The PDK used here is IHP SG13G2 with a modified .lib file: the timing, capacitance and power values were changed, while the .lef, .gds and wire RC files are unchanged. All results below are for the modified .lib, and differ from what the original PDK gives.

--- src/rtl/button_event_if.sv ---
// ----------------------------------------------------------------------------
// button_event_if
//   Signal bundle between the push-button controller and its user.
//
//   btn_raw       raw, asynchronous button inputs (1 = pressed)
//   enable        1 = event pulses allowed, 0 = pulses masked
//   btn_level     debounced level per button
//   press_pulse   1-cycle pulse on accepted press
//   release_pulse 1-cycle pulse on accepted release
//   long_pulse    1-cycle pulse when a hold reaches the long-press time
//   repeat_pulse  1-cycle pulse at every auto-repeat period after long_pulse
//   tick          timebase strobe (debug)
//
//   master: the side that owns the buttons and consumes events.
//   slave : the controller itself.
// ----------------------------------------------------------------------------
interface button_event_if #(
    parameter int N_BTN = 4
);
    logic [N_BTN-1:0] btn_raw;
    logic             enable;
    logic [N_BTN-1:0] btn_level;
    logic [N_BTN-1:0] press_pulse;
    logic [N_BTN-1:0] release_pulse;
    logic [N_BTN-1:0] long_pulse;
    logic [N_BTN-1:0] repeat_pulse;
    logic             tick;

    modport master (
        output btn_raw, enable,
        input  btn_level, press_pulse, release_pulse, long_pulse, repeat_pulse, tick
    );

    modport slave (
        input  btn_raw, enable,
        output btn_level, press_pulse, release_pulse, long_pulse, repeat_pulse, tick
    );
endinterface

--- src/rtl/button_event_ctrl.sv ---
// ----------------------------------------------------------------------------
// button_event_ctrl
//   Synchronises and debounces N_BTN push-buttons against a shared tick
//   timebase and emits press / release / long-press / auto-repeat events.
//
//   clk    system clock, rising edge
//   reset  synchronous, active-high reset
//   bus    button_event_if.slave: btn_raw and enable in; btn_level, the four
//          pulse vectors and tick out. All outputs are registered.
// ----------------------------------------------------------------------------
module button_event_ctrl #(
    parameter int N_BTN        = 4,
    parameter int TICK_DIV     = 100000,
    parameter int DEB_TICKS    = 20,
    parameter int LONG_TICKS   = 1000,
    parameter int REPEAT_TICKS = 200
) (
    input  logic          clk,
    input  logic          reset,
    button_event_if.slave bus
);

    localparam int HOLD_MAX = (LONG_TICKS > REPEAT_TICKS) ? LONG_TICKS : REPEAT_TICKS;
    localparam int DIV_W    = (TICK_DIV  > 1) ? $clog2(TICK_DIV)  : 1;
    localparam int DEB_W    = (DEB_TICKS > 1) ? $clog2(DEB_TICKS) : 1;
    localparam int HOLD_W   = (HOLD_MAX  > 1) ? $clog2(HOLD_MAX)  : 1;

    localparam logic [DIV_W-1:0]  DIV_LAST  = DIV_W'(TICK_DIV - 1);
    localparam logic [DEB_W-1:0]  DEB_LAST  = DEB_W'(DEB_TICKS - 1);
    localparam logic [HOLD_W-1:0] LONG_LAST = HOLD_W'(LONG_TICKS - 1);
    localparam logic [HOLD_W-1:0] REP_LAST  = HOLD_W'(REPEAT_TICKS - 1);

    typedef enum logic [1:0] {
        IDLE,
        PRESS_WAIT,
        HELD,
        RELEASE_WAIT
    } state_e;

    logic [N_BTN-1:0]  sync_meta, sync_q;
    logic [DIV_W-1:0]  div_q;
    logic              tick_q;

    state_e            state_q [N_BTN];
    state_e            state_d [N_BTN];
    logic [DEB_W-1:0]  deb_q   [N_BTN];
    logic [DEB_W-1:0]  deb_d   [N_BTN];
    logic [HOLD_W-1:0] hold_q  [N_BTN];
    logic [HOLD_W-1:0] hold_d  [N_BTN];

    logic [N_BTN-1:0]  long_fired_q, long_fired_d;
    logic [N_BTN-1:0]  level_q, level_d;
    logic [N_BTN-1:0]  press_d, release_d, long_d, repeat_d;
    logic [N_BTN-1:0]  press_q, release_q, long_q, repeat_q;

    // Two-flop synchroniser and the shared timebase. The tick strobe is
    // registered, so the first one appears TICK_DIV cycles after reset.
    // NOTE: sequential state uses non-blocking (<=) so every flop samples
    // pre-edge values; blocking here would collapse the synchroniser chain.
    always_ff @(posedge clk) begin
        if (reset) begin
            sync_meta <= '0;
            sync_q    <= '0;
            div_q     <= '0;
            tick_q    <= 1'b0;
        end else begin
            sync_meta <= bus.btn_raw;
            sync_q    <= sync_meta;
            tick_q    <= (div_q == DIV_LAST);
            div_q     <= (div_q == DIV_LAST) ? '0 : div_q + DIV_W'(1);
        end
    end

    // Per-button state register. Pulses are masked by enable on their way
    // into the output flops, so a disabled window simply drops events while
    // the FSMs and btn_level keep tracking the buttons.
    always_ff @(posedge clk) begin
        if (reset) begin
            // NOTE: the per-button arrays are small register files, not RAM,
            // so each element is cleared explicitly in a loop.
            for (int i = 0; i < N_BTN; i++) begin
                state_q[i] <= IDLE;
                deb_q[i]   <= '0;
                hold_q[i]  <= '0;
            end
            long_fired_q <= '0;
            level_q      <= '0;
            press_q      <= '0;
            release_q    <= '0;
            long_q       <= '0;
            repeat_q     <= '0;
        end else begin
            for (int i = 0; i < N_BTN; i++) begin
                state_q[i] <= state_d[i];
                deb_q[i]   <= deb_d[i];
                hold_q[i]  <= hold_d[i];
            end
            long_fired_q <= long_fired_d;
            level_q      <= level_d;
            press_q      <= press_d   & {N_BTN{bus.enable}};
            release_q    <= release_d & {N_BTN{bus.enable}};
            long_q       <= long_d    & {N_BTN{bus.enable}};
            repeat_q     <= repeat_d  & {N_BTN{bus.enable}};
        end
    end

    always_comb begin
        // NOTE: every output of this block gets a default before any branch,
        // so no path leaves a value unassigned and no latch is inferred.
        long_fired_d = long_fired_q;
        level_d      = level_q;
        press_d      = '0;
        release_d    = '0;
        long_d       = '0;
        repeat_d     = '0;

        for (int i = 0; i < N_BTN; i++) begin
            state_d[i] = state_q[i];
            deb_d[i]   = deb_q[i];
            hold_d[i]  = hold_q[i];

            case (state_q[i])
                IDLE: begin
                    if (sync_q[i]) begin
                        state_d[i] = PRESS_WAIT;
                        deb_d[i]   = '0;
                    end
                end

                PRESS_WAIT: begin
                    if (!sync_q[i]) begin
                        state_d[i] = IDLE;
                    end else if (tick_q) begin
                        if (deb_q[i] == DEB_LAST) begin
                            state_d[i]      = HELD;
                            level_d[i]      = 1'b1;
                            press_d[i]      = 1'b1;
                            hold_d[i]       = '0;
                            long_fired_d[i] = 1'b0;
                        end else begin
                            deb_d[i] = deb_q[i] + DEB_W'(1);
                        end
                    end
                end

                HELD: begin
                    // hold_cnt is left untouched on the way out so that a
                    // bounce back from RELEASE_WAIT resumes the same hold.
                    if (!sync_q[i]) begin
                        state_d[i] = RELEASE_WAIT;
                        deb_d[i]   = '0;
                    end else if (tick_q) begin
                        if (!long_fired_q[i] && hold_q[i] == LONG_LAST) begin
                            long_d[i]       = 1'b1;
                            long_fired_d[i] = 1'b1;
                            hold_d[i]       = '0;
                        end else if (long_fired_q[i] && hold_q[i] == REP_LAST) begin
                            repeat_d[i] = 1'b1;
                            hold_d[i]   = '0;
                        end else begin
                            hold_d[i] = hold_q[i] + HOLD_W'(1);
                        end
                    end
                end

                RELEASE_WAIT: begin
                    if (sync_q[i]) begin
                        state_d[i] = HELD;
                    end else if (tick_q) begin
                        if (deb_q[i] == DEB_LAST) begin
                            state_d[i]      = IDLE;
                            level_d[i]      = 1'b0;
                            release_d[i]    = 1'b1;
                            long_fired_d[i] = 1'b0;
                        end else begin
                            deb_d[i] = deb_q[i] + DEB_W'(1);
                        end
                    end
                end

                default: state_d[i] = IDLE;
            endcase
        end
    end

    assign bus.btn_level     = level_q;
    assign bus.press_pulse   = press_q;
    assign bus.release_pulse = release_q;
    assign bus.long_pulse    = long_q;
    assign bus.repeat_pulse  = repeat_q;
    assign bus.tick          = tick_q;

endmodule

--- src/flat_wrapper.sv ---
// flat-port wrapper written by rule: the top's interface ports become plain ports
module button_event_ctrl_flat 
#(
    parameter int N_BTN        = 4,
    parameter int TICK_DIV     = 100000,
    parameter int DEB_TICKS    = 20,
    parameter int LONG_TICKS   = 1000,
    parameter int REPEAT_TICKS = 200
)
  (clk, reset, bus_btn_raw, bus_enable, bus_btn_level, bus_press_pulse, bus_release_pulse, bus_long_pulse, bus_repeat_pulse, bus_tick);
  button_event_if #(.N_BTN(N_BTN)) bus_i ();
  input  logic clk;
  input  logic reset;
  input wire logic [$bits(bus_i.btn_raw)-1:0] bus_btn_raw;
  input wire logic [$bits(bus_i.enable)-1:0] bus_enable;
  output wire logic [$bits(bus_i.btn_level)-1:0] bus_btn_level;
  output wire logic [$bits(bus_i.press_pulse)-1:0] bus_press_pulse;
  output wire logic [$bits(bus_i.release_pulse)-1:0] bus_release_pulse;
  output wire logic [$bits(bus_i.long_pulse)-1:0] bus_long_pulse;
  output wire logic [$bits(bus_i.repeat_pulse)-1:0] bus_repeat_pulse;
  output wire logic [$bits(bus_i.tick)-1:0] bus_tick;
  assign bus_i.btn_raw = bus_btn_raw;
  assign bus_i.enable = bus_enable;
  assign bus_btn_level = bus_i.btn_level;
  assign bus_press_pulse = bus_i.press_pulse;
  assign bus_release_pulse = bus_i.release_pulse;
  assign bus_long_pulse = bus_i.long_pulse;
  assign bus_repeat_pulse = bus_i.repeat_pulse;
  assign bus_tick = bus_i.tick;
  button_event_ctrl #(.N_BTN(N_BTN), .TICK_DIV(TICK_DIV), .DEB_TICKS(DEB_TICKS), .LONG_TICKS(LONG_TICKS), .REPEAT_TICKS(REPEAT_TICKS)) u_core (.clk(clk), .reset(reset), .bus(bus_i));
endmodule
--- config.mk ---
export PLATFORM = ihp-sg13g2
export DESIGN_NAME = button_event_ctrl_flat
export DESIGN_NICKNAME = d
export VERILOG_FILES = /design/src/rtl/button_event_if.sv /design/src/rtl/button_event_ctrl.sv /design/src/flat_wrapper.sv
export SDC_FILE = /design/constraint.sdc
export NUM_CORES = 1
export LEC_CHECK = 0
export ABC_AREA = 1
export BUFFER_PORTS_ARGS = -buffer_cell sg13g2_buf_1
export CORE_MARGIN = 22
export CORE_UTILIZATION = 56
export DETAILED_ROUTE_END_ITERATION = 10
export GPL_TIMING_DRIVEN = 0
export LIB_FILES = /design/modified/sg13g2_stdcell_typ_1p20V_25C.lib
export PLACE_DENSITY = 0.78
export SLEW_MARGIN = 10
export SYNTH_ARGS = -nofsm -noshare
export SYNTH_HDL_FRONTEND = slang
export SYNTH_SLANG_ARGS = --single-unit
export TNS_END_PERCENT = 5
--- constraint.sdc ---
create_clock -name clk -period 2.7 [get_ports clk]
set_input_delay 0.27 -clock clk [delete_from_list [all_inputs] [get_ports clk]]
set_output_delay 0.27 -clock clk [all_outputs]
set_load 0.01 [all_outputs]
--- ihp-sg13g2_excerpts/config.mk ---
# Excerpt of ihp-sg13g2/config.mk
# A value set with ?= is a default, which the design's own settings replace.
export DONT_USE_CELLS += \
sg13g2_lgcp_1 \
sg13g2_sighold \
sg13g2_slgcp_1 \
sg13g2_dfrbp_2
export IO_PLACER_V ?= Metal2
export IO_PLACER_H ?= Metal3
export CORE_MARGIN ?= 17.5
export PLACE_DENSITY ?= 0.65
export MIN_ROUTING_LAYER    ?= Metal2
export MAX_ROUTING_LAYER    ?= Metal5
--- ihp-sg13g2_excerpts/tech.lef ---
# Excerpt of ihp-sg13g2/lef/sg13g2_tech.lef
LAYER Metal1
  TYPE ROUTING ;
  DIRECTION HORIZONTAL ;
  PITCH 0.42 ;
  WIDTH 0.16 ;
END Metal1
LAYER Metal2
  TYPE ROUTING ;
  DIRECTION VERTICAL ;
  PITCH 0.48 ;
  WIDTH 0.20 ;
END Metal2
LAYER Metal3
  TYPE ROUTING ;
  DIRECTION HORIZONTAL ;
  PITCH 0.42 ;
  WIDTH 0.20 ;
END Metal3
LAYER Metal4
  TYPE ROUTING ;
  DIRECTION VERTICAL ;
  PITCH 0.48 ;
  WIDTH 0.20 ;
END Metal4
LAYER Metal5
  TYPE ROUTING ;
  DIRECTION HORIZONTAL ;
  PITCH 0.42 ;
  WIDTH 0.20 ;
END Metal5
# Excerpt of ihp-sg13g2/lef/sg13g2_stdcell.lef
SITE CoreSite
  CLASS CORE ;
  SIZE 0.48 BY 3.78 ;
END CoreSite
--- ihp-sg13g2_excerpts/setRC.tcl ---
# Excerpt of ihp-sg13g2/setRC.tcl
# Resistance in kohm and capacitance in pF, per um of wire. Final timing uses extracted values instead.
set_layer_rc -layer Metal2 -resistance 2.53519E-03 -capacitance 1.69121E-04
set_layer_rc -layer Metal3 -resistance 1.54329E-03 -capacitance 1.82832E-04
set_layer_rc -layer Metal4 -resistance 6.31424E-04 -capacitance 1.66454E-04
set_layer_rc -layer Metal5 -resistance 6.84051E-04 -capacitance 8.57431E-05
set_wire_rc -signal -resistance 2.07259E-03 -capacitance 1.73072E-04
set_wire_rc -clock -resistance 2.48603E-03 -capacitance 1.44812E-04
--- ihp-sg13g2_excerpts/modified/cells.lib ---
/* modified .lib: these are not the original PDK's values */
/* Excerpt of the modified library that the flow read. Cells: for some kinds of gate, the type with
   the most total area after synthesis of the first run. Some cells of the worst setup path after
   layout of the first run are included. Delay tables are given for some arcs of that path, cut to
   the rows and columns near its slews and loads. The other tables are samples, cut to their first
   index points. Other cells, attributes and tables are omitted. */
/* /design/modified/sg13g2_stdcell_typ_1p20V_25C.lib (modified) */
library (sg13g2_stdcell_typ_1p20V_25C) {
  delay_model : table_lookup;
  capacitive_load_unit (1,pf);
  leakage_power_unit : "1pW";
  time_unit : "1ns";
  voltage_unit : "1V";
  nom_voltage : 1.2;
  power_lut_template (POWER_7x7ds1) {
    variable_1 : input_transition_time;
    variable_2 : total_output_net_capacitance;
  }
  lu_table_template (TIMING_DELAY_7x7ds1) {
    variable_1 : input_net_transition;
    variable_2 : total_output_net_capacitance;
  }
  power_lut_template (passive_POWER_7x1ds1) {
    variable_1 : input_transition_time;
  }
  cell (sg13g2_a21oi_1) {
    area : 9.072;
    cell_leakage_power : 153.399;
    pin (Y) {
      direction : "output";
      function : "!((A1*A2)+B1)";
      max_capacitance : 0.3;
      timing () {
        related_pin : "A1";
        timing_sense : negative_unate;
        timing_type : combinational;
        cell_rise (TIMING_DELAY_7x7ds1) {
          index_1 ("0.0186, 0.0966");
          index_2 ("0.001, 0.0234");
          values ( \
            "0.0759945, 0.289499", \
            "0.117689, 0.342082" \
          );
        }
      }
    }
    pin (A1) {
      direction : "input";
      capacitance : 0.00268239;
    }
    pin (A2) {
      direction : "input";
      capacitance : 0.00271405;
    }
    pin (B1) {
      direction : "input";
      capacitance : 0.00256168;
    }
  }
  cell (sg13g2_and3_1) {
    area : 12.7008;
    cell_leakage_power : 127.596;
    pin (X) {
      direction : "output";
      function : "(A*B*C)";
      max_capacitance : 0.3;
      timing () {
        related_pin : "A";
        timing_sense : positive_unate;
        timing_type : combinational;
        cell_rise (TIMING_DELAY_7x7ds1) {
          index_1 ("0.0186, 0.0966, 0.174");
          index_2 ("0.001, 0.0234");
          values ( \
            "0.109678, 0.20192", \
            "0.148474, 0.241338", \
            "0.176716, 0.271452" \
          );
        }
      }
    }
    pin (A) {
      direction : "input";
      capacitance : 0.00240893;
    }
    pin (B) {
      direction : "input";
      capacitance : 0.00238869;
    }
    pin (C) {
      direction : "input";
      capacitance : 0.00239636;
    }
  }
  cell (sg13g2_buf_1) {
    area : 7.2576;
    cell_leakage_power : 155.547;
    pin (X) {
      direction : "output";
      function : "A";
      max_capacitance : 0.3;
      timing () {
        related_pin : "A";
        timing_sense : positive_unate;
        timing_type : combinational;
        cell_rise (TIMING_DELAY_7x7ds1) {
          index_1 ("0.0186, 0.0966");
          index_2 ("0.001, 0.0234");
          values ( \
            "0.0964197, 0.223711", \
            "0.16097, 0.289502" \
          );
        }
      }
    }
    pin (A) {
      direction : "input";
      capacitance : 0.00242183;
    }
  }
  cell (sg13g2_dfrbpq_1) {
    area : 48.9888;
    cell_leakage_power : 525.831;
    pin (Q) {
      direction : "output";
      function : "IQ";
      max_capacitance : 0.3;
      timing () {
        related_pin : "CLK";
        timing_sense : non_unate;
        timing_type : rising_edge;
        cell_rise (TIMING_DELAY_7x7ds1) {
          index_1 ("0.0186, 0.0966");
          index_2 ("0.001, 0.0234, 0.039");
          values ( \
            "0.306372, 0.43425, 0.519149", \
            "0.380011, 0.509016, 0.594143" \
          );
        }
      }
    }
    pin (CLK) {
      direction : "input";
      capacitance : 0.00299125;
      internal_power () {
        rise_power (passive_POWER_7x1ds1) {
          index_1 ("0.0186, 0.0966, 0.174");
          values ( \
            "0.0086165, 0.00831519, 0.00833578" \
          );
        }
      }
    }
    pin (D) {
      direction : "input";
      capacitance : 0.00153319;
    }
    pin (RESET_B) {
      direction : "input";
      capacitance : 0.00549359;
    }
    ff (IQ,IQN) {
      clear : "RESET_B'";
      clocked_on : "CLK";
      next_state : "D";
    }
  }
  cell (sg13g2_inv_1) {
    area : 5.4432;
    cell_leakage_power : 69.9336;
    pin (Y) {
      direction : "output";
      function : "!(A)";
      max_capacitance : 0.3;
      timing () {
        related_pin : "A";
        timing_sense : negative_unate;
        timing_type : combinational;
        cell_fall (TIMING_DELAY_7x7ds1) {
          index_1 ("0.0966, 0.174");
          index_2 ("0.001, 0.0234");
          values ( \
            "0.05278, 0.156741", \
            "0.067041, 0.20202" \
          );
        }
      }
      internal_power () {
        related_pin : "A";
        rise_power (POWER_7x7ds1) {
          index_1 ("0.0186, 0.0966");
          index_2 ("0.001, 0.0234, 0.039");
          values ( \
            "0.00200425, 0.00257734, 0.00256946", \
            "0.00200365, 0.00225832, 0.00235951" \
          );
        }
      }
    }
    pin (A) {
      direction : "input";
      capacitance : 0.00361299;
    }
  }
  cell (sg13g2_nand2_1) {
    area : 7.2576;
    cell_leakage_power : 78.8082;
    pin (Y) {
      direction : "output";
      function : "!(A*B)";
      max_capacitance : 0.3;
      internal_power () {
        related_pin : "B";
        rise_power (POWER_7x7ds1) {
          index_1 ("0.0186, 0.0966, 0.174");
          index_2 ("0.001, 0.0234, 0.039");
          values ( \
            "0.0025895, 0.00278536, 0.0027526", \
            "0.00238699, 0.00260465, 0.00261155", \
            "0.00254143, 0.00252279, 0.00257205" \
          );
        }
      }
    }
    pin (A) {
      direction : "input";
      capacitance : 0.00334768;
    }
    pin (B) {
      direction : "input";
      capacitance : 0.00345462;
    }
  }
  cell (sg13g2_nand3_1) {
    area : 9.072;
    pin (Y) {
      direction : "output";
      function : "!(A*B*C)";
      max_capacitance : 0.3;
      timing () {
        related_pin : "A";
        timing_sense : negative_unate;
        timing_type : combinational;
        cell_fall (TIMING_DELAY_7x7ds1) {
          index_1 ("0.0966, 0.174");
          index_2 ("0.001, 0.0234");
          values ( \
            "0.090941, 0.284376", \
            "0.112179, 0.330551" \
          );
        }
      }
    }
    pin (A) {
      direction : "input";
      capacitance : 0.00334053;
    }
    pin (B) {
      direction : "input";
      capacitance : 0.00349101;
    }
    pin (C) {
      direction : "input";
      capacitance : 0.00345584;
    }
  }
  cell (sg13g2_nor2_1) {
    area : 7.2576;
    cell_leakage_power : 92.0451;
    pin (Y) {
      direction : "output";
      function : "!(A+B)";
      max_capacitance : 0.3;
    }
    pin (A) {
      direction : "input";
      capacitance : 0.00343597;
    }
    pin (B) {
      direction : "input";
      capacitance : 0.00329854;
    }
  }
  cell (sg13g2_nor2_2) {
    area : 10.8864;
    pin (Y) {
      direction : "output";
      function : "!(A+B)";
      max_capacitance : 0.3;
      timing () {
        related_pin : "A";
        timing_sense : negative_unate;
        timing_type : combinational;
        cell_rise (TIMING_DELAY_7x7ds1) {
          index_1 ("0.0966, 0.174");
          index_2 ("0.001, 0.0234, 0.039");
          values ( \
            "0.0997377, 0.217668, 0.291051", \
            "0.118599, 0.255561, 0.333224" \
          );
        }
      }
    }
    pin (A) {
      direction : "input";
      capacitance : 0.00655775;
    }
    pin (B) {
      direction : "input";
      capacitance : 0.00633288;
    }
  }
  cell (sg13g2_o21ai_1) {
    area : 9.072;
    cell_leakage_power : 203.89;
    pin (Y) {
      direction : "output";
      function : "!((A1+A2)*B1)";
      max_capacitance : 0.3;
      timing () {
        related_pin : "A2";
        timing_sense : negative_unate;
        timing_type : combinational;
        cell_rise (TIMING_DELAY_7x7ds1) {
          index_1 ("0.0186, 0.0966, 0.174, 0.3294");
          index_2 ("0.001, 0.0234");
          values ( \
            "0.0994225, 0.367819", \
            "0.149426, 0.428386", \
            "0.184521, 0.487552", \
            "0.235154, 0.597536" \
          );
        }
      }
    }
    pin (A1) {
      direction : "input";
      capacitance : 0.00296696;
    }
    pin (A2) {
      direction : "input";
      capacitance : 0.00293973;
    }
    pin (B1) {
      direction : "input";
      capacitance : 0.00282447;
    }
  }
  cell (sg13g2_or2_1) {
    area : 9.072;
    cell_leakage_power : 128.682;
    pin (X) {
      direction : "output";
      function : "(A+B)";
      max_capacitance : 0.3;
      timing () {
        related_pin : "A";
        timing_sense : positive_unate;
        timing_type : combinational;
        cell_rise (TIMING_DELAY_7x7ds1) {
          index_1 ("0.0186, 0.0966, 0.174");
          index_2 ("0.001, 0.0234");
          values ( \
            "0.105969, 0.230001", \
            "0.175837, 0.300853", \
            "0.220894, 0.347544" \
          );
        }
      }
    }
    pin (A) {
      direction : "input";
      capacitance : 0.00264156;
    }
    pin (B) {
      direction : "input";
      capacitance : 0.00245792;
    }
  }
  cell (sg13g2_tiehi) {
    area : 7.2576;
    cell_leakage_power : 70.8406;
    pin (L_HI) {
      direction : "output";
      function : "1";
    }
  }
  cell (sg13g2_xor2_1) {
    area : 14.5152;
    cell_leakage_power : 341.911;
    pin (X) {
      direction : "output";
      function : "(A^B)";
      max_capacitance : 0.3;
      timing () {
        related_pin : "A";
        timing_sense : non_unate;
        timing_type : combinational;
        cell_rise (TIMING_DELAY_7x7ds1) {
          index_1 ("0.0186, 0.0966");
          index_2 ("0.001, 0.0234");
          values ( \
            "0.11158, 0.362267", \
            "0.165945, 0.425157" \
          );
        }
      }
    }
    pin (A) {
      direction : "input";
      capacitance : 0.00660706;
    }
    pin (B) {
      direction : "input";
      capacitance : 0.00590595;
    }
  }
}
(results with the modified .lib)
== After elaboration in Yosys (flattened, before gate mapping) ==
Memories as Yosys holds them, arrays and structs flattened.
Cells that the tools add are included.
W data, S select, Z words.

* Add/subtract/negate cells: 9
* Multiply operators: 0
* Div/mod/pow operators: 0
* Magnitude comparators: 0
* Eq/ne operators: 61
* Shift operators: 0
* Mux-type cells: 231
* Bitwise operators: 16
* Reductions and logical operators: 33

{| class="wikitable"
|+ Operators by type and width
! kind !! count
|-
| $mux W10 || 32
|-
| $mux W5 || 28
|-
| $mux W1 || 115
|-
| $pmux W10 S2 || 4
|-
| $pmux W5 S4 || 4
|-
| $mux W2 || 36
|-
| $ne A2 B1 Y1 const B || 32
|-
| $add A10 B1 Y10 const B || 4
|-
| $eq A10 B10 Y1 const B || 4
|-
| $eq A10 B8 Y1 const B || 4
|-
| $pmux W2 S4 || 4
|-
| $reduce_and A7 Y1 || 4
|-
| $reduce_and A6 Y1 || 4
|-
| $add A5 B1 Y5 const B || 4
|-
| $eq A5 B5 Y1 const B || 4
|-
| $add A17 B1 Y17 const B || 1
|-
| $eq A17 B17 Y1 const B || 1
|-
| $and A4 B4 Y4 || 4
|-
| $eq A2 B2 Y1 const B || 8
|-
| $or A1 B1 Y1 || 12
|-
| $pmux W1 S3 || 4
|-
| $reduce_bool A3 Y1 || 4
|-
| $eq A2 B1 Y1 const B || 4
|-
| $logic_and A1 B1 Y1 || 8
|-
| other kinds (6) || 21
|}

* Bits in registers: 50
* Latch bits: 0
* RAM bits: 68
* Bits in read-only memories: 0
* Input port bits: 7
* Output and inout port bits: 21
* Memories kept: 3

{| class="wikitable"
|+ Memory list
! name !! words !! width !! read ports !! clocked after Yosys merged registers in !! wr ports !! line !! source
|-
| u_core.hold_q || 4 || 10 || 4 || 0 || 4 || button_event_ctrl.sv:48 || <nowiki>logic [HOLD_W-1:0] hold_q [N_BTN];</nowiki>
|-
| u_core.deb_q || 4 || 5 || 4 || 0 || 4 || button_event_ctrl.sv:46 || <nowiki>logic [DEB_W-1:0] deb_q [N_BTN];</nowiki>
|-
| u_core.state_q || 4 || 2 || 4 || 0 || 4 || button_event_ctrl.sv:44 || <nowiki>state_e state_q [N_BTN];</nowiki>
|}

== Longest topological paths before layout ==
Gate-level depths: netlist of the first run.

* Word-level depth: 8
* Depth in mapped cells: 13
* Mapped depth without buffers: 13

== Worst setup path before layout of the first run ==
OpenSTA, ideal clock, no wires.

* Path kind: register to register
* Start point: register u_core.div_q[0]
* End point: register u_core.div_q[16]
* Arrival: 2.177 ns
* Data required time: 2.444 ns
* Path slack: 0.267 ns
* Stages on the path, launching flop included: 10
* Buffers on the path: 0
* Clock period less this slack: 2.433 ns
* Cell sequence: dfrbpq_1 > nand3_1 > nor2b_2 > nand4_1 > nor3_2 > nand4_1 > nor2b_2 > nand3_1 > nand2_1 > nor2b_2

* Cells in the longest elaborated chain, start to end: 2

{| class="wikitable"
|+ RTL lines
! element !! line !! source
|-
| from (decl) || button_event_ctrl.sv:41 || <nowiki>logic [DIV_W-1:0] div_q;</nowiki>
|-
| from (signal assigned) || button_event_ctrl.sv:70 || <nowiki>div_q <= (div_q == DIV_LAST) ? '0 : div_q + DIV_W'(1);</nowiki>
|-
| branches (longest 2 deep; another with $add A17 B1 Y17) || - ||
|}

Several ways; the timed one is not identified.
A chain may end at the register's enable or synchronous reset.

== The excerpt's cells in the synthesized netlist of the first run ==
{| class="wikitable"
|+ Instances and area
! cell !! count !! area (sq um)
|-
| dfrbpq_1 || 118 || 5780.7
|-
| inv_1 || 147 || 800.2
|-
| nand2_1 || 108 || 783.8
|-
| a21oi_1 || 48 || 435.5
|-
| o21ai_1 || 44 || 399.2
|-
| nor2_1 || 53 || 384.7
|-
| nand3_1 || 41 || 372.0
|-
| and3_1 || 9 || 114.3
|-
| buf_1 || 13 || 94.3
|-
| xor2_1 || 4 || 58.1
|-
| or2_1 || 6 || 54.4
|-
| tiehi || 1 || 7.3
|-
| other types (17) || 138 || 1433.3
|-
| all cells || 730 || 10717.6
|}

== Worst setup path after layout of the first run, arc by arc ==
Loads are pin plus wire capacitance. Wire resistance can move a delay away from a plain table lookup.

* Path kind: register to register
* Launch clock arrival: 0.9717 ns

{| class="wikitable"
|+ Arc by arc
! cell !! timing arc !! transitions !! input wire delay (ns) !! input transition (ns) !! fanout !! load (pF) !! arc delay (ns) !! output arrival (ns)
|-
| dfrbpq_1 || CLK -> Q || rise -> rise || 0.0000 || 0.0723 || 4 || 0.0208 || 0.4706 || 1.4423
|-
| nand2_2 || A -> Y || rise -> fall || 0.0002 || 0.1797 || 3 || 0.0179 || 0.1509 || 1.5933
|-
| nor2_2 || A -> Y || fall -> rise || 0.0002 || 0.1154 || 4 || 0.0178 || 0.1962 || 1.7898
|-
| nand2_1 || A -> Y || rise -> fall || 0.0001 || 0.1623 || 1 || 0.0066 || 0.1268 || 1.9167
|-
| nor2_2 || B -> Y || fall -> rise || 0.0000 || 0.0966 || 3 || 0.0138 || 0.1558 || 2.0726
|-
| nand3_1 || A -> Y || rise -> fall || 0.0001 || 0.1328 || 2 || 0.0136 || 0.2157 || 2.2883
|-
| nand2_2 || A -> Y || fall -> rise || 0.0002 || 0.1937 || 7 || 0.0372 || 0.1890 || 2.4775
|-
| nand2_1 || A -> Y || rise -> fall || 0.0003 || 0.1599 || 1 || 0.0042 || 0.1073 || 2.5851
|-
| inv_1 || A -> Y || fall -> rise || 0.0000 || 0.0846 || 3 || 0.0150 || 0.1188 || 2.7039
|-
| nand2_1 || A -> Y || rise -> fall || 0.0001 || 0.1042 || 4 || 0.0161 || 0.1726 || 2.8766
|-
| o21ai_1 || A2 -> Y || fall -> rise || 0.0002 || 0.1622 || 1 || 0.0048 || 0.2299 || 3.1066
|-
| inv_1 || A -> Y || rise -> fall || 0.0000 || 0.1738 || 1 || 0.0051 || 0.0918 || 3.1984
|-
| nor3_1 || C -> Y || fall -> rise || 0.0000 || 0.0633 || 1 || 0.0028 || 0.1358 || 3.3343
|}

* Arrival: 3.3343 ns
* Data required time: 3.3791 ns
* Path slack: 0.0448 ns

(results with the modified .lib)
==> summary.md, run 1 <==
| Metric | Value |
|---|---|
| Crit path required time | 3.38 ns |
| Max-Cap Viols | 0 |
| Metal2 Use GR | 20.16% |
| Most Crowded Layer GR | Metal2 |
| ANT nets after route | 0 |
| Failing checks | fanout limit |
| Post-synth top area cell | dfrbpq_1 |
| Syn Area/Cell | 14.68 µm² |
| Antenna violations before repair | 0 |
| Critical path launch point type | register |
| Chip width | 182.3 µm |
| Vias in the first global route | 5101 |
| Clk Latency, worst-skew pair | 0.99 ns |
| N_taps | 0 |
| WP buf/inv | 2 |
| Vias per cell | 5.535 |
| XOR/XNOR share of the synthesized area | 0.8126% |
| DP Wirelength | 13600 µm |
| Clk network pwr share | 43.0% |
| CTS H-Tree Depth | 5 |
| GRT Metal3 Usage | 11.65% |
| Max Fclk | 376.6 MHz |
| Yosys warns | 1 |
| Detailed-route via count | 5369 |
| Synth Instances | 730 |
| Synthesized cell area | 10720 µm² |
| Slew margin rel. | 76.91% |
| Critical path peak fanout | 7 |
| Pleak | 500.0 nW |
| Yosys cell types | 29 |
| Slew Viols, Final | 0 |
| Seq cells post-synth | 118 |
| Drt drc | 0 |
| Pin slew with the least headroom to its limit | 0.5790 ns |
| Final #Nets | 969 |
| CP endpoint kind | register |
| Total power | 3.385 mW |
| Setup violations, final | 0 |
| Compound-Gate Fraction of Synth Area | 10.06% |
| # diodes | 0 |
| Die area | 33250 µm² |
| Final Instance Area | 13260 µm² |
| Clock Skew | 0.02301 ns |
| Main combinational cell family by area after synthesis | simple AND/OR/NAND/NOR gates |
| Largest net degree at the start of global routing | 17 |
| Drt first-iter violations | 370 |
| WHS | 0.03605 ns |
| Top cell family by delay on the critical path | simple AND/OR/NAND/NOR gates |
| Tcrit/Tclk final | 98.34% |
| Switching Share | 18.42% |
| Cell total after placement | 886 |
| Metal4 usage | 0.05430% |
| Internal power | 2.761 mW |
| Hold Crit Class | in -> reg |
| First-pass GRT wire length | 30490 µm |
| Placement Cell Area | 11850 µm² |
| RSZ-0062 raised after global routing | true |
| Share of cells above drive strength 1 | 10.82% |
| Clock sinks | 118 |
| Top-count cell post-synth | inv_1 |
| Filler cells | 881 |
| P_sw | 623.6 µW |
| Starting density of the core | 56.97% |
| Outcome | finished, violations left |
| GRT overflow | 0 |
| Post-layout util | 70.47% |
| IO Count | 28 |
| Synth top area cells | dfrbpq_1 54%, inv_1 7.5%, nand2_1 7.3%, a21oi_1 4.1%, o21ai_1 3.7% |
| Slowest cell on crit path | dfrbpq_1 |
| CTS tree | built |
| Multiplexer share of the synthesized area | 0% |
| Clock buffer depth | 3 |
| Layout Cells excl Fill | 970 |
| Cell row count | 36 |
| Pwr dens | 255.4 nW/µm² |
| Final Critical Period | 2.655 ns |
| Max-fanout violation count | 1 |
| Yosys top cell area share | 53.94% |
| Reg power frac | 54.3% |
| Final WL | 18750 µm |
| GRT Total Usage | 7.715% |
| Slowest stage delay, CP | 0.47 ns |
| Final hold viol count | 0 |
| Setup Crit Path Kind | reg -> reg |
| Clock root cell | buf_4 |
| Top_reg_cell synth | dfrbpq_1 |
| Router iterations before antenna repair | 5 |
| Die Y | 182.3 µm |
| Worst-path cell chain | nand2_2, nor2_2, nand2_1, nor2_2, nand3_1, nand2_2, nand2_1, inv_1, nand2_1, o21ai_1, inv_1, nor3_1 |
| Seq/Total Area, Yosys | 53.94% |
| Post-synthesis simple-gate area fraction | 26.54% |
| Core Region | 18810 µm² |
| Peak supply drop | 4.324 mV |
| Comb power frac | 2.7% |
| Worst-path clk slew | 0.07 ns |
| WL/cell | 19.33 µm |
| Placer Congestion | 0.5031 |
| TritonCTS Buffers | 49 |
| Most used cell, CP | nand2_1 |
| Area grow syn2layout | 23.68% |
| Critical Path AT | 3.33 ns |
| PortBufs | 27 |
| Post-synth top cells | 147 x inv_1, 118 x dfrbpq_1, 108 x nand2_1 |
==> stage by stage <==
stage	setup TNS, ns	worst slack (ns)
CTS	-0.05829	-0.05117
floorplan	0	0.2675
global route	-0.3611	-0.1397
finish	0	0.04483
global placement	-1.790	-0.2157
detailed placement	-24.42	-0.7363
==> layout by cell type, fill, tap and decap left out, types with 3 or more instances in the layout <==
cell type and instances:
inv_1 145, tiehi 118, dfrbpq_1 112, nand2_1 101
buf_1 63, a21oi_1 48, nor2_1 44, o21ai_1 44
nand3_1 41, nor3_1 35, buf_4 33, buf_8 22
nand2b_1 18, nand4_1 16, nor4_1 15, buf_2 14
and2_1 12, nor2_2 9, a221oi_1 9, and3_1 9
a21o_1 8, nand2_2 8, or2_1 6, dlygate4sd3_1 6
dfrbpq_2 6, nor2b_1 5, nor2b_2 4, xor2_1 4
nor3_2 3
==> kinds of logic after synthesis <==
group | Yosys count
AO/OA/AOI/OAI | 110
XOR/XNOR | 6
other | 1
buffers and inverters | 163
AND/OR/NAND/NOR | 332
flip-flops | 118
==> worst paths after layout <==
kind,start,endpoint,slack [ns],cells past startpoint
max reg2reg,u_core.deb_q[0][15],u_core.hold_q[3][7],0.04,12
min,reset,u_core.div_q[5],0.04,4
min reg2reg,u_core.sync_meta[0],u_core.sync_q[0],0.50,1
max,u_core.deb_q[0][15],u_core.hold_q[3][7],0.04,12
==> area by class of cell <==
type                       count  area [µm²]  area share [%]
tie                          118       856.4           6.460
inverter                     148       814.7           6.146
buffer                        13       130.6          0.9855
multi-input combinational    448        4113           31.03
sequential                   118        5792           43.69
timing repair buffer          66       602.4           4.544
clock buffer                  59       947.1           7.145
==> power groups by stage <==
stage / Combinational (mW) / Sequential (mW) / Clock, mW
CTS: 0.0861 / 1.83 / 1.47
floorplan: 0.0576 / 1.87 / 0
global route: 0.103 / 1.83 / 1.57
global placement: 0.0752 / 1.88 / 0
detailed placement: 0.0803 / 1.88 / 0
finish: 0.0913 / 1.84 / 1.46
==> timing repair <==
item                                   in CTS  in global routing
pin swaps                                   5                 12
setup buffers                               4                 17
resized for setup                          15                 31
setup endpoints to repair                  40                 37
hold buffers                                6                  0
endpoints found under the hold margin      14                  0
==> worst min-delay path, delay by kind of cell <==
kind | cells | cell delay, ns
buffers and inverters | 2 | 0.42
AND/OR/NAND/NOR | 2 | 0.25
==> state kept, by name, summed over array words and instances, names as in the netlist, 8 cells and up <==
register,cells
u_core.div_q,17
u_core.state_q,8
u_core.hold_q,40
u_core.deb_q,20
==> layer usage <==
| layer | vias up | wire length (µm) |
|---|---|---|
| Metal3 | 188 | 7885 |
| Metal4 | 2 | 901 |
| Metal2 | 2355 | 9957 |
| Metal1 | 2824 | - |
| Metal5 | - | 5 |
Note: power is estimated with default switching activity, not from simulation.
==> run 2: changes to the inputs <==
--- a/config.mk
+++ b/config.mk
@@ -12,4 +12,5 @@
 export DETAILED_ROUTE_END_ITERATION = 10
 export GPL_TIMING_DRIVEN = 0
+export HOLD_SLACK_MARGIN = 0.15
 export LIB_FILES = /design/modified/sg13g2_stdcell_typ_1p20V_25C.lib
 export PLACE_DENSITY = 0.78
==> constraint.sdc (replaced) <==
create_clock -name clk -period 2.7 [get_ports clk]
set_input_delay 0.27 -clock clk [delete_from_list [all_inputs] [get_ports clk]]
set_output_delay 0.27 -clock clk [all_outputs]
set_load 0.005 [all_outputs]
(results with the modified .lib)
==> run 2 against run 1 <==
Against the previous run:
- clock-buffer cell count stayed put
- via count is 0.99% higher
- setup slack worse by 0.0025 ns
- die area stayed put
- critical path depth stayed put
- final cell count is 0.41% higher
- global-route usage is 0.13 points higher
- the flow still finishes with violations (fanout limit)
- clock power hardly changed
- sequential share of layout area is 0.16 points lower
- hold slack better by 0.20 ns
- first-iteration DRC count is 1.1% higher
- maximum frequency hardly changed
==> summary.md, run 2 (synthesis results as in run 1) <==
| Metric | Value |
|---|---|
| GRT overflow | 0 |
| Vias per cell | 5.567 |
| IO Count | 28 |
| Vias in the first global route | 5150 |
| Reg2reg end | u_core.hold_q[3][7] |
| DP Wirelength | 13600 µm |
| FF-to-FF setup slack | 0.04 ns |
| Slowest cell on crit path | dfrbpq_1 |
| Clock Skew | 0.02422 ns |
| Setup Crit Path Kind | reg -> reg |
| Starting density of the core | 56.97% |
| Clock sinks | 118 |
| Critical path launch point | u_core.deb_q[0][15] |
| Router iterations before antenna repair | 5 |
| Die Y | 182.3 µm |
| Final Critical Period | 2.658 ns |
| N_taps | 0 |
| Placer Congestion | 0.5031 |
| Critical Path AT | 3.34 ns |
| Drt drc | 0 |
| Post-layout util | 70.77% |
| Cell total after placement | 886 |
| # diodes | 0 |
| Area grow syn2layout | 24.21% |
| Antenna violations before repair | 0 |
| Critical path launch point type | register |
| Worst-path cell chain | nand2_2, nor2_2, nand2_1, nor2_2, nand3_1, nand2_2, nand2_1, inv_1, nand2_1, o21ai_1, inv_1, nor3_1 |
| Slew Viols, Final | 0 |
| Critical path capture point | u_core.hold_q[3][7] |
| Hold Crit Class | in -> reg |
| Max-Cap Viols | 0 |
| Commonest non-fill, non-tap cell in the layout | inv_1 |
| Peak supply drop | 4.162 mV |
| Setup violations, final | 0 |
| Most used cell, CP | nand2_1 |
| Clk Latency, worst-skew pair | 0.99 ns |
| Outcome | finished, violations left |
| R2R depth | 12 |
| CTS H-Tree Depth | 5 |
| Worst-path clk slew | 0.08 ns |
| Detailed-route via count | 5422 |
| Failing checks | fanout limit |
| Critical path peak fanout | 7 |
| Chip width | 182.3 µm |
| Final hold viol count | 0 |
| Tcrit/Tclk final | 98.43% |
| Clock buffer depth | 3 |
| Reg-to-Reg Start | u_core.deb_q[0][15] |
| Commonest cells after routing, fill and taps aside | 145 x inv_1, 118 x tiehi, 110 x dfrbpq_1 |
| Largest register by flop count | u_core.hold_q |
| ANT nets after route | 0 |
| Drt first-iter violations | 374 |
| Crit path required time | 3.38 ns |
| Core Region | 18810 µm² |
| Largest net degree at the start of global routing | 17 |
| WL/cell | 19.55 µm |
| Max Fclk | 376.3 MHz |
| Pleak | 498.6 nW |
| Final #Nets | 973 |
| CP endpoint kind | register |
| Top Registers | u_core.hold_q (40), u_core.deb_q (20), u_core.div_q (17) |
| Pin slew with the least headroom to its limit | 0.5785 ns |
| First-pass GRT wire length | 30960 µm |
| CTS tree | built |
| Share of cells above drive strength 1 | 10.78% |
| PortBufs | 27 |
| Die area | 33250 µm² |
| GRT Total Usage | 7.842% |
| RSZ-0062 raised after global routing | true |
| Largest register FFs | 40 |
| Max-fanout violation count | 1 |
| TritonCTS Buffers | 49 |
| Layout Cells excl Fill | 974 |
| Pwr dens | 254.6 nW/µm² |
| Cell row count | 36 |
| Clock root cell | buf_4 |
| Final WL | 19050 µm |
| Slew margin rel. | 76.93% |
| Slowest stage delay, CP | 0.47 ns |
==> run 2: cell count changes in the layout (fill, tap and decap cells not counted), sizes merged <==
| cell | previous run | this run |
|---|---|---|
| dlygate4sd3 | 6 | 10 |
==> run 2: through the flow <==
stage | power [mW] | setup TNS [ns] | setup WS, ns | instance area, µm² | hold slack, ns
detailed placement | 1.956 | -24.42 | -0.7363 | 11850 | 0.4651
CTS | 3.395 | -0.05761 | -0.05117 | 13080 | 0.2274
global route | 3.515 | -0.6877 | -0.1397 | 13310 | 0.2232
floorplan | 1.932 | 0 | 0.2675 | 11570 | 0.4118
global placement | 1.951 | -1.790 | -0.2157 | 11760 | 0.4605
finish | 3.389 | 0 | 0.04231 | 13310 | 0.2330
==> run 2: where the power goes <==
group | internal (mW) | switching (mW)
Sequential | 1.83 | 0.00495
Clock | 0.902 | 0.554
Combinational | 0.0293 | 0.0654
==> run 2: metal layers <==
layer / vias up / track usage, % / wire (µm)
Metal5: - / 0 / 31
Metal3: 196 / 11.77 / 7970
Metal2: 2387 / 20.58 / 10140
Metal4: 4 / 0.05430 / 908
Metal1: 2835 / - / -
==> run 2: timing repair <==
action                     4_1_cts  5_1_grt
resized for setup               15       31
hold endpoints to repair        18        0
setup endpoints to repair       40       37
pin swaps                        5       12
setup buffers                    4       17
hold buffers                    10        0
==> run 2: how the worst min path moves through the flow <==
stage / from / end / depth (start not counted)
2_1_floorplan: bus_btn_raw[0] / u_core.sync_meta[0] / 1
3_3_place_gp: u_core.sync_meta[3] / u_core.sync_q[3] / 1
3_5_place_dp: u_core.sync_meta[0] / u_core.sync_q[0] / 1
4_1_cts: reset / u_core.bus.release_pulse[0] / 4
5_1_grt: bus_btn_raw[3] / u_core.sync_meta[3] / 3
6_report: reset / u_core.bus.press_pulse[0] / 4
==> run 2: area by class of cell <==
type	instances	area, µm²
buffer	13	128.8
clock buffer	59	947.1
fill	870	5499
inverter	148	814.7
multi-input combinational	448	4113
sequential	118	5795
tie	118	856.4
timing repair buffer	70	656.8
==> run 2: critical path, delay by kind of cell, from the launching register on <==
family	cells	cell delay, ns
AOI/OAI and AO/OA	1	0.23
buffers and inverters	2	0.21
DFF	1	0.47
and+or+nand+nor	9	1.47
